==> src/rtl/soma_pkg.sv <==
// soma_pkg: shared widths and scan FSM states for the soma scan controller
package soma_pkg;
  localparam int NNW = 12;
  localparam int FD = 3;
  typedef enum logic [1:0] {IDLE, SCAN, DRAIN, DONE} state_t;
endpackage

==> src/rtl/spk_fifo.sv <==
// spk_fifo: synchronous FIFO of fired neuron IDs with combinational head read
module spk_fifo #(
  parameter int W = 12,
  parameter int AW = 3
) (
  input  logic          clk_soma,
  input  logic          rst_n,
  input  logic          push,
  input  logic [W-1:0]  din,
  input  logic          pop,
  output logic [W-1:0]  dout,
  output logic [AW:0]   count,
  output logic          empty,
  output logic          full
);
  logic [W-1:0] mem [2**AW];
  logic [AW-1:0] wr, rd;
  logic do_push, do_pop;
  always_comb begin
    do_push = push && !full;
    do_pop = pop && !empty;
    empty = count == '0;
    full = count[AW];
    dout = mem[rd];
  end
  // pointers and occupancy; pop on empty is a no-op
  always_ff @(posedge clk_soma or negedge rst_n)
    if (!rst_n) begin
      wr <= '0;
      rd <= '0;
      count <= '0;
    end else begin
      if (do_push) wr <= wr + 1'b1;
      if (do_pop) rd <= rd + 1'b1;
      count <= count + (AW+1)'(do_push) - (AW+1)'(do_pop);
    end
  // storage needs no reset; only written entries are ever read
  always_ff @(posedge clk_soma)
    if (do_push) mem[wr] <= din;
endmodule

==> src/rtl/soma_scan_ctrl.sv <==
// soma_scan_ctrl: per-timestep soma sweep with SD read issue and fired-ID FIFO
module soma_scan_ctrl
  import soma_pkg::*;
(
  input  logic           clk_soma,
  input  logic           rst_n,
  input  logic           tick_start,
  input  logic [NNW:0]   cfg_neuron_num,
  input  logic           cfg_clear_mode,
  output logic           config_soma_vld,
  output logic [NNW-1:0] config_soma_vm_addr,
  output logic           config_soma_clear,
  output logic           sd_re,
  output logic [NNW-1:0] sd_raddr,
  input  logic           soma_spk_out_fire,
  output logic           spk_valid,
  output logic [NNW-1:0] spk_nid,
  input  logic           spk_ready,
  output logic           scan_busy,
  output logic           scan_done,
  output logic [NNW:0]   fired_cnt
);
  state_t state, state_nx;
  logic [NNW:0] cnt, num_q;
  logic [NNW-1:0] addr_d;
  logic [FD:0] count;
  logic clr_q, vld_d, clear_d, issue, start, push, empty, full;
  // issue only with two free slots: one for this request, one for the result already in flight
  always_comb begin
    start = state == IDLE && tick_start;
    issue = state == SCAN && count <= (FD+1)'(2**FD - 2);
    push = vld_d && !clear_d && soma_spk_out_fire && !full;
    config_soma_vld = issue;
    config_soma_vm_addr = cnt[NNW-1:0];
    config_soma_clear = issue && clr_q;
    sd_re = issue && !clr_q;
    sd_raddr = cnt[NNW-1:0];
    spk_valid = !empty;
    scan_busy = state == SCAN || state == DRAIN;
    scan_done = state == DONE;
    state_nx = state;
    case (state)
      IDLE: if (tick_start) state_nx = cfg_neuron_num != '0 ? SCAN : DONE;
      SCAN: if (issue && cnt == num_q - (NNW+1)'(1)) state_nx = DRAIN;
      DRAIN: state_nx = DONE;
      default: state_nx = IDLE;
    endcase
  end
  // FSM state register
  always_ff @(posedge clk_soma or negedge rst_n)
    if (!rst_n) state <= IDLE;
    else state <= state_nx;
  // sweep configuration latch and address counter
  always_ff @(posedge clk_soma or negedge rst_n)
    if (!rst_n) begin
      cnt <= '0;
      num_q <= '0;
      clr_q <= 1'b0;
    end else if (start) begin
      cnt <= '0;
      num_q <= cfg_neuron_num;
      clr_q <= cfg_clear_mode;
    end else if (issue) cnt <= cnt + 1'b1;
  // track the issue one cycle so the fire result pairs with its address
  always_ff @(posedge clk_soma or negedge rst_n)
    if (!rst_n) begin
      vld_d <= 1'b0;
      clear_d <= 1'b0;
      addr_d <= '0;
      fired_cnt <= '0;
    end else begin
      vld_d <= issue;
      clear_d <= config_soma_clear;
      addr_d <= cnt[NNW-1:0];
      if (start && cfg_neuron_num != '0) fired_cnt <= '0;
      else if (push) fired_cnt <= fired_cnt + 1'b1;
    end
  spk_fifo #(.W(NNW), .AW(FD)) u_fifo (
    .clk_soma(clk_soma),
    .rst_n(rst_n),
    .push(push),
    .din(addr_d),
    .pop(spk_valid && spk_ready),
    .dout(spk_nid),
    .count(count),
    .empty(empty),
    .full(full)
  );
endmodule
==> config.mk <==
export PLATFORM = ihp-sg13g2
export DESIGN_NAME = soma_scan_ctrl
export DESIGN_NICKNAME = d
export VERILOG_FILES = /design/src/rtl/soma_pkg.sv /design/src/rtl/spk_fifo.sv /design/src/rtl/soma_scan_ctrl.sv
export SDC_FILE = /design/constraint.sdc
export NUM_CORES = 1
export LEC_CHECK = 0
export ABC_AREA = 1
export BUFFER_PORTS_ARGS = -buffer_cell sg13g2_buf_4
export CORE_UTILIZATION = 30
export DETAILED_ROUTE_END_ITERATION = 7
export GPL_ROUTABILITY_DRIVEN = 0
export GPL_TIMING_DRIVEN = 0
export PLACE_DENSITY_LB_ADDON = 0.05
export SYNTH_ARGS = -nofsm -noshare
export SYNTH_HDL_FRONTEND = slang
export SYNTH_SLANG_ARGS = --single-unit
==> constraint.sdc <==
create_clock -name clk_soma -period 1.8 [get_ports clk_soma]
set_input_delay 0 -clock clk_soma [delete_from_list [all_inputs] [get_ports clk_soma]]
set_output_delay 0 -clock clk_soma [all_outputs]
set_load 0.01 [all_outputs]
==> summary.md, run 1 <==
| Metric | Value |
|---|---|
| Syn Area/Cell | `16.5 um2` |
| Clock-pin slew on the worst setup and hold paths | `0.03 ns` |
| Die width | `250 um` |
| Vias | `6149` |
| Sequential area share after synthesis | `57.4%` |
| Hold Path Class | `in -> async` |
| Sink Count | `162` |
| Starting DRT DRC Count | `310` |
| WL per Instance | `27.4 um` |
| Vias/cell | `5.50` |
| Max-cap violations | `0` |
| Most frequent cells in the layout | `dfrbpq_1 (161), nand2_1 (155), o21ai_1 (118), buf_1 (101), tiehi (96)` |
| Crit path max fanout | `8` |
| Critical setup path kind | `reg -> out` |
| Worst path slowest cell | `dfrbpq_1` |
| Drt pass-1 iters | `4` |
| Row cnt | `56` |
| Total wire length | `30.6 mm` |
| Final period demand of the worst path | `1.64 ns` |
| Buf+Inv Stages, Crit Path | `4` |
| Number of global-route vias before repair | `6587` |
| Initial antenna violation count | `0` |
| IR drop worst, VDD | `0.0131 V` |
| Final hold viol count | `0` |
| Root buffer cell | `buf_8` |
| Die span in y | `250 um` |
| # port buffers | `73` |
| Initial Utilization | `30.5%` |
| Outcome | `finished, violations left` |
| Grt ovf | `0` |
| Worst reg2reg path startpoint | `u_fifo.count[3]$_DFF_PN0_` |
| Reg-to-Reg End | `u_fifo.mem[2][10]$_DFFE_PP_` |
| HPWL after DPL | `24.0 mm` |
| # setup viols final | `0` |
| Final Skew | `0.00652 ns` |
| Share of cells above drive strength 1 | `14.2%` |
| Largest net degree at the start of global routing | `17` |
| FMAX | `0.611 GHz` |
| DRC | `0` |
| Violated checks | `max-fanout violations` |
| Fin nets | `1138` |
| Io pins | `74` |
| Clock latency on the worst-skew pair | `0.37 ns` |
| P&R area growth vs syn | `28.4%` |
| Post-route ant nets | `0` |
| Core Area | `45300 um2` |
| Synthesis warning total | `1` |
| GRT Resource Usage Total | `6.75%` |
| Worst-Margin Slew | `0.270 ns` |
| Top-area cell type share of the netlist area | `57.4%` |
| Total CTS buffers | `49` |
| Static Leak | `1830 nW` |
| Total power | `0.0140 W` |
| Total power per unit cell area | `790 nW/um2` |
| Post-Synthesis Cells | `837` |
| Critical Path Start Type | `flop` |
| Max clock buf depth | `3` |
| CTS tree | `done` |
| Area of the mapped netlist | `13800 um2` |
| Crit path cell chain | `inv_4 > nor2_2 > buf_1 > buf_2 > a221oi_1 > a22oi_1 > buf_4` |
| Max incr delay on CP | `0.25 ns` |
| Synth Register Bits | `162` |
| Slew Limit Fails | `0` |
| Dominant cell type by area after synthesis | `dfrbpq_1` |
| Global-route wire length before repair | `46.9 mm` |
| Crit path max-delay family | `buffers and inverters` |
| Setup TNS | `0 ns` |
| Max-fanout violation count | `1` |
| Worst EP required | `1.80 ns` |
| Max H-tree Level | `5` |
| Hold WS | `0.0263 ns` |
| Crit. End Element | `primary output` |
| Period utilization | `90.9%` |
| # Taps | `0` |
| FF-to-FF path depth | `10` |
| Commonest non-fill, non-tap cell in the layout | `dfrbpq_1` |
| Die Area | `62300 um2` |
| Reg2reg setup slack | `0.23 ns` |
| Diodes inserted | `0` |
| Arrival time worst endpoint | `1.64 ns` |
| Max_slew headroom | `89.2%` |
| Distinct cells, synth | `32` |
| RSZ-0062 raised after global routing | `no` |
| Top post-synthesis cells by area | `dfrbpq_1 (57%), nand2_1 (8.1%), o21ai_1 (7.7%)` |
synthesized netlist by cell type:
cell type and number:
dfrbpq_1 162, nand2_1 155, o21ai_1 118, inv_1 77, buf_1 66, nor2_1 49
a21oi_1 36, nor3_1 22, xnor2_1 19, a221oi_1 17, nand3_1 17, mux2_1 16
a22oi_1 11, nand2_2 11, nor2b_1 11, a21o_1 7, nand2b_1 7, nand4_1 7
xor2_1 6, nor4_1 4, and2_1 3, nor2_2 3, and3_1 2, nor2b_2 2
nor3_2 2, buf_2 1, buf_4 1, buf_8 1, inv_4 1, nand3b_1 1
nor4_2 1, tiehi 1
what timing repair did:
action / CTS / global route
setup buffers: 0 / 2
hold buffers: 18 / 0
setup endpoints to repair: 11 / 49
resized for setup: 9 / 7
hold endpoints to repair: 23 / 0
pin swaps: 0 / 2
worst reg2reg max path, stage delays in order (launching register included):
cell and delay, ns:
dfrbpq_1 0.20, nor2_1 0.07, and3_1 0.12, buf_1 0.13, inv_2 0.09, nor2_1 0.12
nand3_1 0.12, buf_1 0.15, buf_1 0.13, buf_1 0.18, o21ai_1 0.13
per-layer routing:
layer / GRT usage [%] / wire length, um
Metal3: 11.0 / 13800
Metal2: 16.5 / 16500
Metal4: 0 / 401
Metal5: 0 / 0
final cells by class:
| cell class | instances | area (um2) |
|---|---|---|
| Inverter | 78 | 437 |
| Clock buffer | 49 | 1500 |
| Fill cell | 2855 | 27600 |
| Timing Repair Buffer | 137 | 1710 |
| Buffer | 68 | 521 |
| Sequential cell | 162 | 7940 |
| Tie cell | 96 | 697 |
| Multi-Input combinational cell | 527 | 4920 |
| Clock inverter | 2 | 10.9 |
cells by family (layout without fill, tap and decap cells):
logic type / after synthesis / in the layout / synth area share, %
compound gates: 189 / 189 / 13.4
xor+xnor: 25 / 25 / 2.63
mux: 16 / 16 / 2.10
other cells: 1 / 96 / 0.0525
buf+inv: 147 / 334 / 6.92
flops: 162 / 162 / 57.4
simple gates: 297 / 297 / 17.5
how the worst max path moves through the flow:
| stage | from | to | slack (ns) | cells after the start |
|---|---|---|---|---|
| floorplan | num_q[1]$_DFFE_PN0P_ | state[0]$_DFFE_PN0P_ | 0.47 | 12 |
| global placement | cfg_neuron_num[7] | fired_cnt[8]$_DFFE_PN0P_ | 0.17 | 10 |
| detailed placement | u_fifo.rd[1]$_DFFE_PN0P_ | spk_nid[5] | 0.11 | 8 |
| CTS | u_fifo.rd[1]$_DFFE_PN0P_ | spk_nid[3] | 0.02 | 7 |
| global route | cnt[1]$_DFFE_PN0P_ | cnt[12]$_DFFE_PN0P_ | 0.007 | 11 |
| finish | u_fifo.rd[1]$_DFFE_PN0P_ | spk_nid[5] | 0.16 | 7 |
metrics by stage:
stage / std cells / setup WS, ns / area [um2] / utilization (%)
after detailed placement: 1049 / 0.111 / 15900 / 35.1
after global routing: 1119 / 0.00704 / 17700 / 39.2
after CTS: 1117 / 0.0161 / 17700 / 39.1
final: 1119 / 0.164 / 17700 / 39.2
after global placement: 1005 / 0.171 / 15600 / 34.4
after floorplan: 932 / 0.466 / 14500 / -
registers in the layout (all words and copies together), names as in the netlist:
register	flops
u_fifo.mem	96
cnt	13
fired_cnt	13
num_q	13
addr_d	12
u_fifo.count	4
u_fifo.rd	3
u_fifo.wr	3
state	2
clear_d	1
clr_q	1
vld_d	1
where the power goes:
part | total [W] | internal, W | switching (W)
logic | 0.00334 | 0.00148 | 0.00186
registers | 0.00682 | 0.00633 | 0.000492
clock network | 0.00386 | 0.00264 | 0.00122
total | 0.0140 | 0.0104 | 0.00358
Note: power is estimated with default switching activity, not from simulation.
==> inputs of run 2 (changes only) <==
--- a/config.mk
+++ b/config.mk
@@ -7,6 +7,7 @@
 export LEC_CHECK = 0
 export ABC_AREA = 1
 export BUFFER_PORTS_ARGS = -buffer_cell sg13g2_buf_4
+export CORE_ASPECT_RATIO = 0.8
 export CORE_UTILIZATION = 30
 export DETAILED_ROUTE_END_ITERATION = 7
 export GPL_ROUTABILITY_DRIVEN = 0
@@ -14,4 +15,5 @@
 export PLACE_DENSITY_LB_ADDON = 0.05
 export SYNTH_ARGS = -nofsm -noshare
 export SYNTH_HDL_FRONTEND = slang
+export SYNTH_HIERARCHICAL = 1
 export SYNTH_SLANG_ARGS = --single-unit
==> run 2 against run 1 <==
Compared with the run above:
- the run still ends with max-fanout violations unresolved
- core utilization is 0.56 points higher
- sequential cell count stayed put
- die area is 1.6% higher
- register-to-register slack worse by 0.03 ns
- global-route usage is 0.14 points higher
- via count is 0.20% lower
- critical path depth is 2 higher
- first-iteration DRC count is 28% lower
- maximum frequency is 0.89% lower
- worst setup slack worse by 0.015 ns
- combinational power is 26% higher
==> summary.md, run 2 <==
| Metric | Value |
|---|---|
| Outcome | `finished, violations left (unchanged)` |
| Violated checks | `max-fanout violations (unchanged)` |
| Placed cells | `1042 (was 1049)` |
| GRT Resource Usage Total | `6.89% (was 6.75%)` |
| Slew Limit Fails | `0 (unchanged)` |
| Starting DRT DRC Count | `223 (was 310)` |
| Critical Path Start Type | `flop (unchanged)` |
| Distinct cells, synth | `35 (was 32)` |
| IR drop worst, VDD | `0.00942 V (was 0.0131 V)` |
| CP most frequent cell | `buf_4` |
| Max incr delay on CP | `0.20 ns (was 0.25 ns)` |
| Largest Register | `u_fifo/mem (was u_fifo.mem)` |
| Synth Flop Type | `dfrbpq_1 (unchanged)` |
| Root buffer cell | `buf_8 (unchanged)` |
| Fin nets | `1142 (was 1138)` |
| Post-route ant nets | `0 (unchanged)` |
| Max-fanout violation count | `1 (unchanged)` |
| Number of global-route vias before repair | `6668 (was 6587)` |
| Crit path cell chain | `buf_4 > buf_4 > inv_2 > buf_2 > buf_2 > nand2b_1 > nand3_1 > a22oi_1 > buf_4 (was inv_4 > nor2_2 > buf_1 > buf_2 > a221oi_1 > a22oi_1 > buf_4)` |
| Synth top cells by count | `dfrbpq_1 (162), nand2_1 (127), o21ai_1 (80), nor2_1 (66), inv_1 (64) (was dfrbpq_1 (162), nand2_1 (155), o21ai_1 (118), inv_1 (77), buf_1 (66))` |
| Hold WS | `0.0832 ns (was 0.0263 ns)` |
| Largest net degree at the start of global routing | `17 (unchanged)` |
| Synth Register Bits | `162 (unchanged)` |
| Top-area cell type share of the netlist area | `56.5% (was 57.4%)` |
| Sequential area share after synthesis | `56.5% (was 57.4%)` |
| Drt pass-1 iters | `5 (was 4)` |
| Period utilization | `91.7% (was 90.9%)` |
| Static Leak | `1830 nW (about the same)` |
| Vias | `6137 (was 6149)` |
| Post-synthesis xor/xnor area fraction | `2.17% (was 2.63%)` |
| CTS tree | `done (unchanged)` |
| Final period demand of the worst path | `1.65 ns (was 1.64 ns)` |
| Clock power share | `24.9% (was 27.5%)` |
| Die width | `277 um (was 250 um)` |
| Worst EP required | `1.80 ns (about the same)` |
| Total power per unit cell area | `855 nW/um2 (was 790 nW/um2)` |
| Post-Synthesis Cells | `831 (was 837)` |
| Syn Area/Cell | `16.9 um2 (was 16.5 um2)` |
| Synthesis warning total | `4 (was 1)` |
| Post-synthesis compound-gate area fraction | `13.0% (was 13.4%)` |
| DRC | `0 (unchanged)` |
| Max H-tree Level | `5 (unchanged)` |
| Critical setup path kind | `reg -> out (unchanged)` |
| Sink Count | `162 (unchanged)` |
| Max-cap violations | `0 (unchanged)` |
| Number of flip-flops in the largest register | `96 (unchanged)` |
| Main combinational cell family by area after synthesis | `simple AND/OR/NAND/NOR gates (unchanged)` |
| Simple-gate share of the synthesized area | `19.3% (was 17.5%)` |
| Clock latency on the worst-skew pair | `0.37 ns (about the same)` |
| Max_slew headroom | `88.2% (was 89.2%)` |
| Row cnt | `50 (was 56)` |
| HPWL after DPL | `24.8 mm (was 24.0 mm)` |
| Mux cell area share after synthesis | `1.56% (was 2.10%)` |
| WL per Instance | `28.7 um (was 27.4 um)` |
| P&R area growth vs syn | `29.0% (was 28.4%)` |
| Share of cells above drive strength 1 | `19.9% (was 14.2%)` |
| NetSw | `0.00404 W (was 0.00358 W)` |
| Worst reg2reg path startpoint | `u_fifo/count[3]$_DFF_PN0_ (was u_fifo.count[3]$_DFF_PN0_)` |
| Crit. Startpoint | `u_fifo/rd[0]$_DFFE_PN0P_ (was u_fifo.rd[1]$_DFFE_PN0P_)` |
| Final hold viol count | `0 (unchanged)` |
| Area of the mapped netlist | `14100 um2 (was 13800 um2)` |
| # setup viols final | `0 (unchanged)` |
| Total wire length | `32.2 mm (was 30.6 mm)` |
| Design area | `18100 um2 (was 17700 um2)` |
| Grt ovf | `0 (unchanged)` |
| Most frequent cells in the layout | `dfrbpq_1 (162), nand2_1 (127), tiehi (96), buf_4 (91), o21ai_1 (80) (was dfrbpq_1 (161), nand2_1 (155), o21ai_1 (118), buf_1 (101), tiehi (96))` |
| # Taps | `0 (unchanged)` |
| Max clock buf depth | `3 (unchanged)` |
| Crit. End Element | `primary output (unchanged)` |
| # port buffers | `73 (unchanged)` |
| Crit path capture | `spk_nid[0] (was spk_nid[5])` |
| Die Area | `63300 um2 (was 62300 um2)` |
| Diodes inserted | `0 (unchanged)` |
| Fin cells | `1123 (was 1119)` |
| Final Skew | `0.00915 ns (was 0.00652 ns)` |
| RSZ-0062 raised after global routing | `no (unchanged)` |
| Initial antenna violation count | `0 (unchanged)` |
| Initial Utilization | `30.8% (was 30.5%)` |
| Top post-synthesis cells by area | `dfrbpq_1 (56%), nand2_1 (6.6%), o21ai_1 (5.2%) (was dfrbpq_1 (57%), nand2_1 (8.1%), o21ai_1 (7.7%))` |
| Reg2reg setup slack | `0.20 ns (was 0.23 ns)` |
| Share of power burned in registers | `47.9% (was 48.7%)` |
| Global-route wire length before repair | `48.5 mm (was 46.9 mm)` |
| Die span in y | `229 um (was 250 um)` |
| Worst path slowest cell | `nand3_1 (was dfrbpq_1)` |
| Core Area | `45600 um2 (was 45300 um2)` |
| Total CTS buffers | `49 (unchanged)` |
| Crit path max fanout | `8 (unchanged)` |
| DP Area | `16100 um2 (was 15900 um2)` |
| Int Power | `0.0114 W (was 0.0104 W)` |
| Io pins | `74 (unchanged)` |
| Most numerous cell in the Yosys netlist | `dfrbpq_1 (unchanged)` |
| Vias/cell | `5.46 (was 5.50)` |
| FMAX | `0.606 GHz (was 0.611 GHz)` |
| Combinational power share | `27.2% (was 23.8%)` |
| Commonest non-fill, non-tap cell in the layout | `dfrbpq_1 (unchanged)` |
| Hold Path Class | `in -> async (unchanged)` |
| Switching share of power | `26.1% (was 25.5%)` |
| Clock-pin slew on the worst setup and hold paths | `0.03 ns (about the same)` |
| FF-to-FF path depth | `14 (was 10)` |
| Reg-to-Reg End | `cnt[12]$_DFFE_PN0P_ (was u_fifo.mem[2][10]$_DFFE_PP_)` |
| Worst-Margin Slew | `0.296 ns (was 0.270 ns)` |
| Arrival time worst endpoint | `1.65 ns (was 1.64 ns)` |
| Dominant cell type by area after synthesis | `dfrbpq_1 (unchanged)` |
## run 2: how the worst min path moves through the flow
stage | start | end | slack (ns) | cells after the start
floorplan | rst_n | addr_d[0]$_DFF_PN0_ | 0.1 | 0
global placement | cfg_neuron_num[4] | num_q[4]$_DFFE_PN0P_ | 0.19 | 3
detailed placement | cfg_neuron_num[3] | num_q[3]$_DFFE_PN0P_ | 0.19 | 3
CTS | rst_n | u_fifo/wr[1]$_DFFE_PN0P_ | 0.10 | 2
global route | rst_n | u_fifo/wr[1]$_DFFE_PN0P_ | 0.13 | 2
finish | rst_n | u_fifo/wr[1]$_DFFE_PN0P_ | 0.08 | 2
## run 2: area by class of cell
cell class                      count  area (um2)
Buffer                             61         644
Clock buffer                       49        1500
Clock inverter                      2        10.9
Fill cell                        2874       27500
Inverter                           71         414
Multi-Input combinational cell    536        5070
Sequential cell                   162        7940
Tie cell                           96         697
Timing Repair Buffer              146        1850
## run 2: critical path, delay by kind of cell, from the launching register on
| kind | cells | cell delay, ns |
|---|---|---|
| buffers and inverters | 6 | 0.70 |
| AND/OR/NAND/NOR | 2 | 0.26 |
| flip-flops | 1 | 0.17 |
| AO/OA/AOI/OAI | 1 | 0.14 |
## run 2: power by group through the flow
stage | sequential (W) | combinational (W) | clock [W]
global route | 0.00756 | 0.00474 | 0.00408
global placement | 0.00748 | 0.00396 | 0
floorplan | 0.00731 | 0.00247 | 0
detailed placement | 0.00748 | 0.00409 | 0
CTS | 0.00744 | 0.00424 | 0.00391
finish | 0.00743 | 0.00421 | 0.00385
## run 2: kinds of logic after synthesis
| group | after synthesis |
|---|---|
| AO/OA/AOI/OAI | 180 |
| XOR/XNOR | 21 |
| buffers and inverters | 132 |
| flip-flops | 162 |
| multiplexers | 12 |
| other | 1 |
| AND/OR/NAND/NOR | 323 |
## run 2: through the flow
step / utilization [%] / total power, W / setup TNS (ns) / setup WS (ns)
after floorplan: - / 0.00978 / 0 / 0.429
after CTS: 39.5 / 0.0156 / 0 / 0.0174
after detailed placement: 35.3 / 0.0116 / -1.50 / -0.106
after global placement: 34.6 / 0.0114 / 0 / 0.116
after global routing: 39.7 / 0.0164 / 0 / 0.00324
final: 39.7 / 0.0155 / 0 / 0.150
## run 2: repair_timing
action / CTS / global route
hold buffers: 22 / 0
gates resized for setup: 12 / 10
endpoints found under the hold margin: 18 / 0
endpoints found under the setup margin: 39 / 29
pin swaps: 1 / 5
setup buffers: 0 / 8
## run 2: per-layer routing
layer / track usage [%] / vias to the layer above / wire, um
Metal1: - / 3370 / -
Metal2: 16.5 / 2720 / 17100
Metal3: 11.6 / 47 / 14800
Metal4: 0 / 0 / 280
Metal5: 0 / - / 0
==> inputs of run 3 (changes only) <==
--- a/config.mk
+++ b/config.mk
@@ -13,6 +13,7 @@
 export GPL_ROUTABILITY_DRIVEN = 0
 export GPL_TIMING_DRIVEN = 0
 export PLACE_DENSITY_LB_ADDON = 0.05
+export RECOVER_POWER = 50
 export SYNTH_ARGS = -nofsm -noshare
 export SYNTH_HDL_FRONTEND = slang
 export SYNTH_HIERARCHICAL = 1
==> run 3 against run 2 <==
Compared with the run above:
- the run still ends with max-fanout violations unresolved
- final area down 0.63%
- non-clock buffer count is the same
- final cell count did not move
- highest routed layer is now Metal5
- first-iteration DRC count is 1.8% lower
- core utilization is 0.25 points lower
- maximum frequency up 1.5%
==> summary.md, run 3 (synthesis gave the netlist of run 2 again) <==
| Metric | Value |
|---|---|
| RSZ-0062 raised after global routing | `no (unchanged)` |
| Arrival time worst endpoint | `1.63 ns (was 1.65 ns)` |
| Fin cells | `1123 (unchanged)` |
| Total CTS buffers | `49 (unchanged)` |
| Max H-tree Level | `5 (unchanged)` |
| Total power per unit cell area | `856 nW/um2 (was 855 nW/um2)` |
| Worst reg2reg path startpoint | `u_fifo/count[3]$_DFF_PN0_ (unchanged)` |
| Critical Path Start Type | `flop (unchanged)` |
| Largest Register | `u_fifo/mem (unchanged)` |
| Hold Path Class | `in -> async (unchanged)` |
| Final core occ | `39.5% (was 39.7%)` |
| Share of cells above drive strength 1 | `16.0% (was 19.9%)` |
| Total wire length | `32.3 mm (was 32.2 mm)` |
| Slew Limit Fails | `0 (unchanged)` |
| Reg-to-Reg End | `u_fifo/mem[6][9]$_DFFE_PP_ (was cnt[12]$_DFFE_PN0P_)` |
| Drt pass-1 iters | `4 (was 5)` |
| Vias | `6230 (was 6137)` |
| DP Area | `16100 um2 (unchanged)` |
| Core Area | `45600 um2 (unchanged)` |
| Commonest non-fill, non-tap cell in the layout | `dfrbpq_1 (unchanged)` |
| Max-cap violations | `0 (unchanged)` |
| Global-route wire length before repair | `48.5 mm (unchanged)` |
| Outcome | `finished, violations left (unchanged)` |
| Max_slew headroom | `88.2% (about the same)` |
| Hold WS | `0.116 ns (was 0.0832 ns)` |
| Largest net degree at the start of global routing | `17 (unchanged)` |
| Period utilization | `90.3% (was 91.7%)` |
| Clock latency on the worst-skew pair | `0.37 ns (about the same)` |
| Design area | `18000 um2 (was 18100 um2)` |
| Crit. End Element | `primary output (unchanged)` |
| Setup TNS | `0 ns (unchanged)` |
| Reg2reg setup slack | `0.20 ns (about the same)` |
| Starting DRT DRC Count | `219 (was 223)` |
| Number of flip-flops in the largest register | `96 (unchanged)` |
| Die width | `277 um (unchanged)` |
| Critical setup path kind | `reg -> out (unchanged)` |
| GRT Resource Usage Total | `6.89% (unchanged)` |
| Violated checks | `max-fanout violations (unchanged)` |
| Crit path max fanout | `8 (unchanged)` |
| WL per Instance | `28.8 um (was 28.7 um)` |
| DRC | `0 (unchanged)` |
| Root buffer cell | `buf_8 (unchanged)` |
| Final hold viol count | `0 (unchanged)` |
| Sink Count | `162 (unchanged)` |
| # port buffers | `73 (unchanged)` |
| Worst-Margin Slew | `0.297 ns (was 0.296 ns)` |
| Number of global-route vias before repair | `6668 (unchanged)` |
| Max clock buf depth | `3 (unchanged)` |
| Row cnt | `50 (unchanged)` |
| # setup viols final | `0 (unchanged)` |
| Post-route ant nets | `0 (unchanged)` |
| IR drop worst, VDD | `0.00942 V (about the same)` |
| Diodes inserted | `0 (unchanged)` |
| Grt ovf | `0 (unchanged)` |
| HPWL after DPL | `24.8 mm (unchanged)` |
| Vias/cell | `5.55 (was 5.46)` |
| P&R area growth vs syn | `28.1% (was 29.0%)` |
| Max-fanout violation count | `1 (unchanged)` |
| Worst EP required | `1.80 ns (about the same)` |
| Static Leak | `1830 nW (about the same)` |
| FF-to-FF path depth | `8 (was 14)` |
| Clock-pin slew on the worst setup and hold paths | `0.03 ns (about the same)` |
| Placed cells | `1042 (unchanged)` |
| Most frequent cells in the layout | `dfrbpq_1 (162), nand2_1 (129), tiehi (96), buf_1 (83), o21ai_1 (80) (was dfrbpq_1 (162), nand2_1 (127), tiehi (96), buf_4 (91), o21ai_1 (80))` |
| Final period demand of the worst path | `1.63 ns (was 1.65 ns)` |
| Fin nets | `1142 (unchanged)` |
| Initial Utilization | `30.8% (unchanged)` |
| FMAX | `0.615 GHz (was 0.606 GHz)` |
| Die Area | `63300 um2 (unchanged)` |
| Die span in y | `229 um (unchanged)` |
| Final Skew | `0.00831 ns (was 0.00915 ns)` |
| CTS tree | `done (unchanged)` |
| Initial antenna violation count | `0 (unchanged)` |
| # Taps | `0 (unchanged)` |
| Io pins | `74 (unchanged)` |
[run 3: cell types whose count changed in the layout (fill, tap and decap cells not counted)]
cell and delta:
inv_2 -1, inv_1 +1, nand2_1 +2, nand2_2 -2, nor2_2 -1, nor2_1 +1
buf_4 -40, dlygate4sd2_1 +26, buf_1 +14
[run 3: worst max-delay path, stage by stage (launching register included)]
cell      delay [ns]
dfrbpq_1        0.17
buf_4           0.09
buf_4           0.13
nand2_1         0.10
inv_2           0.11
buf_2           0.13
buf_4           0.14
a221oi_1        0.13
a22oi_1         0.12
buf_4           0.12
[run 3: report_power, final]
| part | switching (W) | total [W] | internal [W] |
|---|---|---|---|
| Sequential | 0.000556 | 0.00742 | 0.00686 |
| Clock | 0.00121 | 0.00385 | 0.00264 |
| Combinational | 0.00225 | 0.00413 | 0.00189 |
| Total | 0.00402 | 0.0154 | 0.0114 |
[run 3: worst max path at each step]
stage | startpoint | to | slack, ns
after floorplan | u_fifo/count[3]$_DFF_PN0_ | cnt[12]$_DFFE_PN0P_ | 0.43
after global placement | u_fifo/count[3]$_DFF_PN0_ | cnt[12]$_DFFE_PN0P_ | 0.12
after detailed placement | u_fifo/count[3]$_DFF_PN0_ | u_fifo/mem[7][10]$_DFFE_PP_ | -0.11
after CTS | u_fifo/rd[0]$_DFFE_PN0P_ | spk_nid[8] | 0.02
after global routing | u_fifo/rd[0]$_DFFE_PN0P_ | spk_nid[4] | 0.003
final | u_fifo/rd[0]$_DFFE_PN0P_ | spk_nid[8] | 0.17
[run 3: per-stage QoR]
step	worst slack [ns]	total power (W)
floorplan	0.429	0.00978
global placement	0.116	0.0114
detailed placement	-0.106	0.0116
CTS	0.0174	0.0156
global route	0.00324	0.0163
finish	0.175	0.0154
[run 3: layout make-up]
| class | count | area, um2 |
|---|---|---|
| clock buffer | 49 | 1500 |
| timing repair buffer | 146 | 1750 |
| clock inverter | 2 | 10.9 |
| sequential | 162 | 7940 |
| inverter | 71 | 412 |
| multi-input combinational | 536 | 5060 |
| tie | 96 | 697 |
| buffer | 61 | 644 |
| fill | 2889 | 27600 |
[run 3: what timing repair did]
| item | CTS | global route |
|---|---|---|
| hold buffers | 22 | 0 |
| setup buffers | 0 | 8 |
| pin swaps | 1 | 5 |
| endpoints found under the hold margin | 18 | 0 |
| setup endpoints to repair | 39 | 29 |
| resized for setup | 12 | 10 |
[run 3: layer usage]
metal,vias up,global-route usage (%),routed length [um]
Metal5,-,0,7
Metal4,2,0,351
Metal3,62,11.6,15000
Metal2,2793,16.5,17000
Metal1,3373,-,-
